--- config.mk ---
export PLATFORM = asap7
export DESIGN_NAME = fetch_unit
export DESIGN_NICKNAME = d
export VERILOG_FILES = /design/src/rtl/fetch_unit.sv
export SDC_FILE = /design/constraint.sdc
export NUM_CORES = 1
export LEC_CHECK = 0
export ABC_AREA = 1
export BUFFER_PORTS_ARGS = -buffer_cell BUFx2_ASAP7_75t_R
export CAP_MARGIN = 10
export CORE_ASPECT_RATIO = 1.75
export CORE_MARGIN = 0.5
export CORE_UTILIZATION = 32
export CORNER = BC
export DETAILED_ROUTE_END_ITERATION = 16
export SLEW_MARGIN = 15
export SYNTH_ARGS = -nofsm -noshare
export SYNTH_HDL_FRONTEND = slang
export SYNTH_SLANG_ARGS = --single-unit
--- constraint.sdc ---
# times in ps, capacitances in fF
create_clock -name clk -period 220 [get_ports clk]
set_input_delay 22 -clock clk [delete_from_list [all_inputs] [get_ports clk]]
set_output_delay 22 -clock clk [all_outputs]
set_load 0.5 [all_outputs]
--- src/rtl/fetch_unit.sv ---
// Single-outstanding instruction fetch unit: one request in flight, one-entry decode buffer, redirect-with-drain.
// Optional FETCH_MISALIGN_CHECK_EN: a misaligned redirect traps into a sticky FAULT state.
module fetch_unit #(
  parameter logic [31:0] RESET_PC = 32'h0000_0000
) (
  input  logic        clk,
  input  logic        rst_n,
  input  logic        redirect_valid,
  input  logic [31:0] redirect_pc,
  output logic        imem_req_valid,
  output logic [31:0] imem_req_addr,
  input  logic        imem_req_ready,
  input  logic        imem_rsp_valid,
  input  logic [31:0] imem_rsp_data,
  output logic        inst_valid,
  output logic [31:0] inst_data,
  output logic [31:0] inst_pc,
  input  logic        inst_ready,
  output logic        fetch_fault
);

`ifdef FETCH_MISALIGN_CHECK_EN
  typedef enum logic [2:0] {S_REQ, S_WAIT, S_HOLD, S_DRAIN, S_FAULT} state_t;
`else
  typedef enum logic [2:0] {S_REQ, S_WAIT, S_HOLD, S_DRAIN} state_t;
`endif

  state_t      state, state_nxt;
  logic [31:0] pc, pc_nxt;
  logic [31:0] redir_pc;
  logic        redir_take;
  logic        redir_bad;
  logic        rsp_cap;

`ifdef FETCH_MISALIGN_CHECK_EN
  assign redir_pc   = redirect_pc;
  assign redir_take = redirect_valid && (state != S_FAULT);
  assign redir_bad  = redirect_pc[1:0] != 2'b00;
`else
  logic unused_redir_lsb;
  assign unused_redir_lsb = ^redirect_pc[1:0];
  assign redir_pc   = {redirect_pc[31:2], 2'b00};
  assign redir_take = redirect_valid;
  assign redir_bad  = 1'b0;
`endif

  // A redirect in WAIT kills the response even if it lands the same cycle.
  assign rsp_cap = (state == S_WAIT) && imem_rsp_valid && !redir_take;

  always_ff @(posedge clk or negedge rst_n) begin
    if (!rst_n) state <= S_REQ;
    else        state <= state_nxt;
  end

  always_comb begin
    state_nxt = state;
    pc_nxt    = pc;
    case (state)
      S_REQ:   if (imem_req_ready) state_nxt = S_WAIT;
      S_WAIT:  if (imem_rsp_valid) state_nxt = S_HOLD;
      S_HOLD:  if (inst_ready) begin
                 state_nxt = S_REQ;
                 pc_nxt    = pc + 32'd4;
               end
      S_DRAIN: if (imem_rsp_valid) state_nxt = S_REQ;
      default: state_nxt = state;
    endcase
    // Redirect overrides everything; state choice depends on whether a request is still in flight.
    if (redir_take) begin
      pc_nxt = redir_pc;
      case (state)
        S_REQ:   state_nxt = imem_req_ready ? S_DRAIN : S_REQ;
        S_WAIT:  state_nxt = imem_rsp_valid ? S_REQ : S_DRAIN;
        S_HOLD:  state_nxt = S_REQ;
        S_DRAIN: state_nxt = imem_rsp_valid ? S_REQ : S_DRAIN;
        default: state_nxt = state;
      endcase
`ifdef FETCH_MISALIGN_CHECK_EN
      if (redir_bad) state_nxt = S_FAULT;
`endif
    end
  end

  always_comb begin
    imem_req_valid = 1'b0;
    inst_valid     = 1'b0;
    fetch_fault    = 1'b0;
    imem_req_addr  = pc;
    // Gate on rst_n so no request is presented while reset is held.
    if (state == S_REQ && rst_n) imem_req_valid = 1'b1;
    if (state == S_HOLD)         inst_valid     = 1'b1;
`ifdef FETCH_MISALIGN_CHECK_EN
    if (state == S_FAULT)        fetch_fault    = 1'b1;
`endif
  end

  always_ff @(posedge clk or negedge rst_n) begin
    if (!rst_n) begin
      pc        <= RESET_PC;
      inst_data <= 32'h0;
      inst_pc   <= 32'h0;
    end else begin
      pc <= pc_nxt;
      if (rsp_cap) begin
        inst_data <= imem_rsp_data;
        inst_pc   <= pc;
      end
    end
  end

  logic unused_bad;
  assign unused_bad = redir_bad;

endmodule

==> results.ini, run 1 <==
[drt]
post_drt_wl_per_cell_um = 1.81
length_of_the_first_detailed_routing_pass_in_iterations = 3
drtAntennaViolNets = 0
post_drt_via_cell_ratio = 5.85
route.detailed.drc = 0
vias = 6435
routed_wl_mm = 1.99
drt_iter0_markers = 109

[global_routing]
first_global_vias = 6339
globalRoutem2Util = 0.168
globalRoutem4Util = 0.0196
pin_count_of_the_biggest_net_entering_global_routing = 64
m3_usage = 0.206
grt_util_all_layers = 0.0884
grt_pass1_wl_mm = 3.10
busiest_layer = M3
grt_remaining_overflow = 0

[synth]
synth_top_cell_area_share = 0.451
postSynthRegisterBits = 94
async_reset_ff_frac = 1.00
syn-mean-instance-area_um2 = 0.132
synthTopCellsByArea = DFFASRHQNx1 (45%), AO21x1 (8.1%), AND3x1 (7.2%)
yosysUniqueCellTypes = 29
synth_top_area_cell = DFFASRHQNx1
seq_area_frac_synth = 0.451
ys_dominant_reg_cell = DFFASRHQNx1
syn_std_cell_area_um2 = 79.1
post-synth-top-count-cell = INVx1
synth_warnings = 1
gate_count_of_the_mapped_netlist = 601
netlist_top_cells_count = INVx1 (103), DFFASRHQNx1 (94), AO21x1 (73)

[final_layout]
final-instance-count-excl-fill = 1100
layout.area.seq_um2 = 35.6
nNetsFinal = 1013
number_of_inserted_filler_cells_in_the_final_layout = 1373
layout-drive-gt1-share = 0.344
finish.instance_area_um2 = 108
antenna-diode-count = 0
synthesis_to_finish_area_growth_pct = 36.0
multiInputGateArea_um2 = 35.7
utilization = 0.443

[placed_design]
place.gp.congestion = 0.539
placed_area_um2 = 98.6
dp_hpwl_mm = 1.46
post-place-cells = 989
place.port_buffers = 161

[sta]
drv_slew = 0
finalWorstPathRequiredPeriod_ps = 212
finClkSkew_ps = 3.30
maxClockFrequency_mhz = 4710
max_slew.worst_pin.slew_ps = 123
final_min_period_over_clock_period = 0.964
rsz0062_at_grt = no
finalSetupViolCount = 0
final_hold_viol_count = 0
timing.slew.headroom = 0.615
totalNegativeSetupSlack_ps = 0

[clocking]
clkLatencyLatePin_ps = 51
clock_tree_from_tritoncts = built
cts-root-to-sink-buffers = 2
cts_repair_resize_count = 0
root_buffer = BUFx4
htreeDepth = 3
cts_buffers = 9
cts_num_sinks = 94
cts.clk_slew.worst_paths_ps = 23

[floorplan]
placement_rows = 76
initial_utilization = 0.326
floorplan.die.width_um = 12.9
core_um2 = 243
dieArea_um2 = 281
floorplan.io_pins = 169
die_height_um = 21.8

[setup_path]
worst_ep_required_time_ps = 258
crit_family = simple AND/OR/NAND/NOR gates
critPathSlowestCell = DFFASRHQNx1
criticalPathCategory = register to register
endpoint_kind = register
arrival_time_at_the_worst_endpoint_ps = 250
worst_path_largest_cell_delay_ps = 56
cp_max_fo = 60
critical_path.cell_chain = INVx1 -> AND3x1 -> BUFx24 -> AND3x1 -> AO21x1
start_kind = register
critical_path.n_buffers_inverters = 2
crit_top_cell = AND3x1

[worst_hold_path]
timing.hold.worst.class = primary input to register

[power_and_ir_drop]
ir_drop_uv = 5100
power_mw = 2.82
power_density_mw_per_mm2 = 26200
p_leak_nw = 48.4

[run_status]
run_status = complete, no violations

[run]
maxCapViolations = 0

repair_timing:
action	in CTS	in global routing
hold buffers	88	7
setup buffers	0	0
hold endpoints to repair	115	7
stage by stage:
stage               hold WS, ps  setup slack [ps]
finish                     2.96              7.82
global route             0.0236              6.03
CTS                      0.0366              18.4
detailed placement         37.6              22.3
global placement           37.7              22.3
floorplan                  5.10              38.0
area by class of cell:
type | instances | area share
Clock inverter | 5 | 0.00624
Timing Repair Buffer | 271 | 0.192
Inverter | 107 | 0.0441
Tap cell | 152 | 0.0412
Tie cell | 99 | 0.0403
Multi-Input combinational cell | 361 | 0.332
Clock buffer | 11 | 0.0123
Sequential cell | 94 | 0.331
final timing paths:
path / from / endpoint / slack, ps / cells past startpoint
setup / recovery: state[0]$_DFFE_PN0P_ / inst_pc[28]$_DFFE_PN0P_ / 8 / 5
hold / removal: imem_rsp_data[5] / inst_data[5]$_DFFE_PN0P_ / 3 / 4
setup reg to reg: state[0]$_DFFE_PN0P_ / inst_pc[28]$_DFFE_PN0P_ / 8 / 5
hold reg to reg: imem_req_addr[16]$_DFFE_PN0P_ / imem_req_addr[16]$_DFFE_PN0P_ / 47 / 1
max in group asynchronous: rst_n / inst_data[25]$_DFFE_PN0P_ / 173 / 3
min in group asynchronous: rst_n / inst_data[3]$_DFFE_PN0P_ / 7 / 3
cells by family after synthesis:
kind of cell	after synthesis	synth area share
AO/OA/AOI/OAI	156	0.207
XOR/XNOR	3	0.00664
AND/OR/NAND/NOR	202	0.238
buffers and inverters	144	0.0964
other	2	0.00111
flip-flops	94	0.451
worst register-to-register path, delay by kind of cell (launching register included):
| kind | cells | stage delay [ps] |
|---|---|---|
| AND/OR/NAND/NOR | 2 | 87 |
| AO/OA/AOI/OAI | 1 | 12 |
| buffers and inverters | 2 | 45 |
| flip-flops | 1 | 56 |
per-layer routing:
layer | routed length (um) | vias to the layer above | part of all wire
M1 | - | 2487 | -
M2 | 655 | 3512 | 0.33
M3 | 1120 | 322 | 0.56
M4 | 124 | 114 | 0.062
M5 | 88 | 0 | 0.044
M6 | 0 | 0 | 0
M7 | 0 | - | 0
state kept, by name, indices dropped and copies added (netlist names):
name,flops
inst_data,32
state,2
imem_req_addr,30
inst_pc,30
cells in the final DEF, fill, tap and decap left out, types with 2 or more instances in the layout:
master,instances
OR4x1,2
OR2x2,5
AOI221x1,2
NOR2x2,5
AO22x1,3
AO221x1,2
OA21x2,8
INVx1,103
OAI22x1,5
AND3x1,65
OAI21x1,43
AO21x1,73
NAND2x2,6
AOI21x1,18
NOR2x1,49
BUFx6f,6
NAND2x1,55
NAND3x1,5
XOR2x1,3
INVx4,2
INVx2,4
DFFASRHQNx1,94
AND2x2,9
TIEHIx1,94
BUFx4,9
BUFx3,8
TIELOx1,5
BUFx2,256
power by group:
group | switching (mW) | total, mW | internal (mW)
clock network | 0.241 | 0.407 | 0.165
logic | 0.635 | 1.28 | 0.644
registers | 0.148 | 1.13 | 0.987
(Power assumes the default switching activity.)
==> run 2: changes to the inputs <==
- ABC_AREA: 1 -> unset
- clock period: 220 -> 243 ps (I/O delays scaled with it)
==> run 2 against run 1 <==
Effect of this change: synthesized cell count fell by 14%; clock skew rose by 0.11 ps; fmax fell by 6.5%; global-route usage fell by 0.37 points; critical path depth did not move; die area fell by 9.7%; routed wire length fell by 15%; first-iteration DRC count fell by 27%; non-clock buffer count fell by 4; cell count fell by 9.0%; largest power group is now registers; total power fell by 19%; design area fell by 8.4%.
==> results.ini, run 2 <==
[final_layout]
synthesis_to_finish_area_growth_pct = 38.9
layout.area.seq_um2 = 35.6  ; unchanged
largest_reg_flops = 32  ; unchanged
mostFrequentLayoutCells = BUFx2 (237), INVx1 (99), DFFASRHQNx1 (94), TIEHIx1 (94), AO21x1 (53)
mostFrequentLayoutCell = BUFx2
layout-drive-gt1-share = 0.469  ; +0.125
number_of_inserted_filler_cells_in_the_final_layout = 1143  ; -17%
finish.instance_area_um2 = 98.5  ; -8.4%
register_containing_the_most_flip_flops_in_the_final_layout = inst_data
utilization = 0.453  ; +0.0102
multiInputGateArea_um2 = 28.2  ; -21%
nNetsFinal = 923  ; -8.9%
antenna-diode-count = 0  ; unchanged

[synth]
synth_warnings = 1  ; unchanged
post-synth-top-count-cell = INVx1
gate_count_of_the_mapped_netlist = 514  ; -14%
ys_dominant_reg_cell = DFFASRHQNx1
yosysUniqueCellTypes = 28  ; -3.4%
syn_std_cell_area_um2 = 70.9  ; -10%
synthTopCellsByArea = DFFASRHQNx1 (50%), AO21x1 (6.5%), AND2x2 (6.3%)
postSynthRegisterBits = 94  ; unchanged
synth_top_cell_area_share = 0.503  ; +0.0520
syn-mean-instance-area_um2 = 0.138  ; +4.8%
async_reset_ff_frac = 1.00  ; unchanged
synth_top_area_cell = DFFASRHQNx1
seq_area_frac_synth = 0.503  ; +0.0520
netlist_top_cells_count = INVx1 (99), DFFASRHQNx1 (94), AO21x1 (53)

[sta]
timing.slew.headroom = 0.661  ; +0.0465
final_hold_viol_count = 0  ; unchanged
rsz0062_at_grt = no
drv_slew = 0  ; unchanged
max_slew.worst_pin.slew_ps = 108  ; -14.9 ps
maxClockFrequency_mhz = 4410  ; -6.5%
finalSetupViolCount = 0  ; unchanged
totalNegativeSetupSlack_ps = 0  ; unchanged
postLayoutSetupSlackWorst_ps = 16.1  ; +8.29 ps
finClkSkew_ps = 3.41  ; +0.112 ps
finalWorstPathRequiredPeriod_ps = 227  ; +14.7 ps
final_min_period_over_clock_period = 0.934  ; -0.0307

[clocking]
cts-root-to-sink-buffers = 2  ; unchanged
clkLatencyLatePin_ps = 50  ; about the same
cts_num_sinks = 94  ; unchanged
cts_repair_resize_count = 0  ; unchanged
cts_setup_buffers = 0  ; unchanged
cts_buffers = 9  ; unchanged
clock_tree_from_tritoncts = built
cts_hold_buffers = 73  ; -17%
cts.clk_slew.worst_paths_ps = 20  ; -3 ps
htreeDepth = 3  ; unchanged
root_buffer = BUFx4

[placed_design]
placed_area_um2 = 91.2  ; -7.5%
place.gp.congestion = 0.521  ; -3.2%
place.port_buffers = 161  ; unchanged
preCtsSetupSlack_ps = 17.8  ; -4.58 ps
dp_hpwl_mm = 1.23  ; -16%

[floorplan]
floorplan.die.width_um = 12.3  ; -4.9%
die_height_um = 20.7  ; -5.1%
dieArea_um2 = 254  ; -9.7%
placement_rows = 72  ; -5.3%
floorplan.io_pins = 169  ; unchanged
core_um2 = 217  ; -10%
initial_utilization = 0.326  ; +0.000408

[setup_path]
criticalPathCategory = register to register
cp_max_fo = 10  ; -83%
worst_r2r_startpoint = imem_req_addr[6]$_DFFE_PN0P_
critical_path.cell_chain = OR5x1 -> OR4x1 -> OR3x1 -> OR4x1 -> OA211x2
worst_r2r_path_depth = 5  ; unchanged
crit_top_cell = OR4x1
worst_ep_required_time_ps = 289  ; +31 ps
arrival_time_at_the_worst_endpoint_ps = 273  ; +23 ps
start_kind = register
critical_path.n_buffers_inverters = 0  ; -2
worst_path_largest_cell_delay_ps = 49  ; -7 ps
slack_of_the_worst_reg_to_reg_path_ps = 16  ; +8 ps
crit_family = simple AND/OR/NAND/NOR gates
critPathSlowestCell = OR4x1
r2r-end = imem_req_addr[18]$_DFFE_PN0P_
critical_path_depth = 5  ; unchanged
endpoint_kind = register

[power_and_ir_drop]
p_leak_nw = 48.0  ; -0.81%
power_mw = 2.28  ; -19%
power_density_mw_per_mm2 = 23100  ; -12%
ir_drop_uv = 7590  ; +49%

[run]
maxCapViolations = 0  ; unchanged

[drt]
routedLengthm2_um = 574  ; -12%
routed_wl_mm = 1.69  ; -15%
drt_iter0_markers = 80  ; -27%
routed.top_layer = M5
post_drt_via_cell_ratio = 5.72  ; -2.3%
vias = 5723  ; -11%
drtAntennaViolNets = 0  ; unchanged
wl_m4_um = 109  ; -12%
post_drt_wl_per_cell_um = 1.68  ; -6.9%
m3_wirelength_um = 936  ; -17%
length_of_the_first_detailed_routing_pass_in_iterations = 3  ; unchanged
route.detailed.drc = 0  ; unchanged

[global_routing]
grt_util_all_layers = 0.0847  ; -0.00370
first_global_vias = 5672  ; -11%
grt_remaining_overflow = 0  ; unchanged
grt_pass1_wl_mm = 2.72  ; -12%
pin_count_of_the_biggest_net_entering_global_routing = 83  ; +30%

[worst_hold_path]
timing.hold.worst.class = primary input to async pin

[run_status]
run_status = complete, no violations

==> run 2: cell count changes in the layout (fill, tap and decap cells not counted), sizes merged, moves of 26 or more <==
cell   delta
AND2     +42
AND3     -57
NAND2    -26
NOR2     -52
OA21     +26
OAI21    -34
==> run 2: kinds of logic (layout without fill, tap and decap cells) <==
group           count (synthesis)  after routing  synth area share
flops                          94             94             0.503
compound gates                107            107             0.150
other cells                     2             99           0.00123
simple gates                  160            160             0.210
buf+inv                       135            381            0.0993
xor+xnor                       16             16            0.0370
==> run 2: worst register-to-register path: stages, from the launching register on <==
cell and delay, ps:
DFFASRHQNx1 44, OR5x1 38, OR4x1 49, OR3x1 37, OR4x1 28, OA211x2 27
==> run 2: through the flow <==
stage / instances / hold WS [ps]
after floorplan: 611 / 7.40
after global placement: 911 / 30.5
after detailed placement: 911 / 30.5
after CTS: 999 / 0.886
after global routing: 1001 / 0.449
final: 1001 / 3.98
==> run 2: how the worst max path moves through the flow <==
stage / slack, ps / endpoint / start
after CTS: 16 / imem_req_addr[18]$_DFFE_PN0P_ / imem_req_addr[5]$_DFFE_PN0P_
after floorplan: 12 / imem_req_addr[16]$_DFFE_PN0P_ / imem_req_addr[4]$_DFFE_PN0P_
final: 16 / imem_req_addr[18]$_DFFE_PN0P_ / imem_req_addr[6]$_DFFE_PN0P_
after detailed placement: 18 / imem_req_addr[18]$_DFFE_PN0P_ / imem_req_addr[5]$_DFFE_PN0P_
after global routing: 10 / imem_req_addr[18]$_DFFE_PN0P_ / imem_req_addr[5]$_DFFE_PN0P_
after global placement: 19 / imem_req_addr[18]$_DFFE_PN0P_ / imem_req_addr[5]$_DFFE_PN0P_
==> run 2: where the power goes <==
| part | switching (mW) | internal [mW] |
|---|---|---|
| Clock | 0.195 | 0.181 |
| Sequential | 0.0853 | 0.874 |
| Combinational | 0.410 | 0.534 |
==> run 2: area by class of cell <==
type | count | area share
sequential | 94 | 0.362
tap | 144 | 0.0426
multi-input combinational | 283 | 0.286
timing repair buffer | 267 | 0.203
clock inverter | 2 | 0.00148
tie | 99 | 0.0440
inverter | 99 | 0.0440
clock buffer | 13 | 0.0172
==> run 2: per-layer routing <==
layer	up-vias	global-route usage
M4	96	0.0248
M2	3119	0.164
M3	295	0.192
M7	-	0
M6	0	0
M5	0	0.0289
M1	2213	-
==> run 3: changes to the inputs <==
--- a/config.mk
+++ b/config.mk
@@ -11,5 +11,7 @@
 export CORE_MARGIN = 0.5
-export CORE_UTILIZATION = 32
+export CORE_UTILIZATION = 45
 export CORNER = BC
+export CTS_BUF_LIST = BUFx16f_ASAP7_75t_R
 export DETAILED_ROUTE_END_ITERATION = 16
+export PLACE_DENSITY = 0.72
 export SLEW_MARGIN = 15
==> constraint.sdc (replaced) <==
# times in ps, capacitances in fF
create_clock -name clk -period 243 [get_ports clk]
set_input_delay 36.45 -clock clk [delete_from_list [all_inputs] [get_ports clk]]
set_output_delay 36.45 -clock clk [all_outputs]
set_load 0.5 [all_outputs]
==> run 3 against run 2 <==
Effect of this change: hold slack gained 5.4 ps; non-clock buffer count shrank 72; global-route usage grew 2.3 points; fmax grew 0.53%; clock skew grew 1.3 ps; register-to-register slack is essentially flat; routed wire length shrank 5.8%; die area shrank 27%; first-iteration DRC count grew 14%; setup slack gained 1.2 ps; sequential cell count is the same; cell count shrank 9.3%; critical path type unchanged; critical endpoint is now imem_req_addr[28]$_DFFE_PN0P_; largest power group unchanged.
==> results.ini, run 3 (same netlist as run 2, synthesis figures left out) <==
[setup_path]
cp_max_fo = 5  ; -5
slack_of_the_worst_reg_to_reg_path_ps = 17  ; about the same
worst_path_largest_cell_delay_ps = 53  ; +4 ps
crit_top_cell = OR4x1
worst_r2r_path_depth = 5  ; unchanged
criticalPathCategory = register to register
arrival_time_at_the_worst_endpoint_ps = 257  ; -16 ps
critPathSlowestCell = DFFASRHQNx1
critical_path.cell_chain = OR4x1 -> OR5x1 -> OR4x1 -> OR3x1 -> OA211x2
worst_ep_required_time_ps = 274  ; -15 ps
start_kind = register
worst_r2r_startpoint = imem_req_addr[11]$_DFFE_PN0P_
r2r-end = imem_req_addr[28]$_DFFE_PN0P_
endpoint_kind = register

[clocking]
cts_hold_buffers = 0  ; -100%
cts-root-to-sink-buffers = 2  ; unchanged
htreeDepth = 3  ; unchanged
cts_repair_resize_count = 0  ; unchanged
cts_setup_buffers = 0  ; unchanged
clock_tree_from_tritoncts = built
clkLatencyLatePin_ps = 40  ; -10 ps
cts.clk_slew.worst_paths_ps = 11  ; -9 ps
cts_buffers = 9  ; unchanged
root_buffer = BUFx16f
cts_num_sinks = 94  ; unchanged

[drt]
vias = 5484  ; -4.2%
routed_wl_mm = 1.59  ; -5.8%
drtAntennaViolNets = 0  ; unchanged
length_of_the_first_detailed_routing_pass_in_iterations = 3  ; unchanged
post_drt_via_cell_ratio = 6.04  ; +5.6%
drt_iter0_markers = 91  ; +14%
route.detailed.drc = 0  ; unchanged
post_drt_wl_per_cell_um = 1.75  ; +3.9%

[floorplan]
dieArea_um2 = 185  ; -27%
die_height_um = 17.6  ; -15%
placement_rows = 61  ; -15%
initial_utilization = 0.458  ; +0.132
floorplan.io_pins = 169  ; unchanged
floorplan.die.width_um = 10.5  ; -14%
core_um2 = 155  ; -29%

[sta]
finClkSkew_ps = 4.69  ; +1.28 ps
max_slew.worst_pin.slew_ps = 128  ; +19.2 ps
drv_slew = 0  ; unchanged
final_hold_viol_count = 0  ; unchanged
timing.hold.ws_ps = 9.39  ; +5.41 ps
finalWorstPathRequiredPeriod_ps = 226  ; -1.19 ps
finalSetupViolCount = 0  ; unchanged
final_min_period_over_clock_period = 0.929  ; -0.00490
timing.slew.headroom = 0.602  ; -0.0599
postLayoutSetupSlackWorst_ps = 17.3  ; +1.19 ps
totalNegativeSetupSlack_ps = 0  ; unchanged
maxClockFrequency_mhz = 4430  ; +0.53%
rsz0062_at_grt = no

[worst_hold_path]
worstHoldPathCells = 2
timing.hold.worst.class = primary input to register
worst_hold_path_endpoint = imem_req_addr[8]$_DFFE_PN0P_
min-delay-start = redirect_pc[8]

[placed_design]
place.gp.congestion = 0.533  ; +2.3%
placed_area_um2 = 90.9  ; -0.35%
preCtsSetupSlack_ps = 23.0  ; +5.24 ps
place.port_buffers = 161  ; unchanged
dp_hpwl_mm = 1.22  ; -0.67%
post-place-cells = 892  ; -2.1%

[final_layout]
utilization = 0.609  ; +0.156
layout-drive-gt1-share = 0.420  ; -0.0492
mostFrequentLayoutCell = BUFx2
antenna-diode-count = 0  ; unchanged
nNetsFinal = 851  ; -7.8%
final-instance-count-excl-fill = 908  ; -9.3%
synthesis_to_finish_area_growth_pct = 32.9
largest_reg_flops = 32  ; unchanged
register_containing_the_most_flip_flops_in_the_final_layout = inst_data
mostFrequentLayoutCells = BUFx2 (161), INVx1 (100), DFFASRHQNx1 (94), TIEHIx1 (94), AO21x1 (53)
finish.instance_area_um2 = 94.3  ; -4.3%

[global_routing]
first_global_vias = 5387  ; -5.0%
grt_util_all_layers = 0.107  ; +0.0225
grt_pass1_wl_mm = 2.54  ; -6.8%
grt_remaining_overflow = 0  ; unchanged
pin_count_of_the_biggest_net_entering_global_routing = 57  ; -31%

[power_and_ir_drop]
ir_drop_uv = 9180  ; +21%
p_leak_nw = 47.0  ; -2.1%
power_density_mw_per_mm2 = 26300  ; +14%
power_mw = 2.48  ; +8.7%

[run_status]
run_status = complete, no violations

[run]
maxCapViolations = 0  ; unchanged

[run 3: routing by layer]
metal	vias up	wire, um	GRT usage
M5	0	77	0.0396
M2	2979	508	0.210
M4	97	123	0.0241
M7	-	0	0
M3	338	880	0.247
M6	0	0	0
M1	2070	-	-
[run 3: power breakdown]
part | total [mW] | switching, mW | internal [mW]
combinational | 0.928 | 0.412 | 0.515
clock | 0.588 | 0.240 | 0.348
sequential | 0.962 | 0.0810 | 0.881
total | 2.48 | 0.733 | 1.74
[run 3: layout make-up]
type                    instances  area (um^2)
multi-input cells             283         28.2
clock buffers                   9         2.89
clock inverters                 7        0.481
inverters                      99         4.33
well taps                     122         3.56
flip-flops and latches         94         35.6
tie cells                      99         4.33
repair buffers                195         14.9
fillers                       875         60.5
[run 3: worst max path at each step]
stage,from,end,depth (start not counted)
2_1_floorplan,imem_req_addr[4]$_DFFE_PN0P_,imem_req_addr[16]$_DFFE_PN0P_,6
3_3_place_gp,imem_req_addr[11]$_DFFE_PN0P_,imem_req_addr[28]$_DFFE_PN0P_,5
3_5_place_dp,imem_req_addr[11]$_DFFE_PN0P_,imem_req_addr[28]$_DFFE_PN0P_,5
4_1_cts,imem_req_addr[11]$_DFFE_PN0P_,imem_req_addr[28]$_DFFE_PN0P_,5
5_1_grt,imem_req_addr[11]$_DFFE_PN0P_,imem_req_addr[28]$_DFFE_PN0P_,5
6_report,imem_req_addr[11]$_DFFE_PN0P_,imem_req_addr[28]$_DFFE_PN0P_,5
[run 3: worst max-delay path: cells and delay by family (launching register included)]
family / cells / cell delay (ps)
DFF: 1 / 53
AOI/OAI and AO/OA: 1 / 27
and+or+nand+nor: 4 / 138
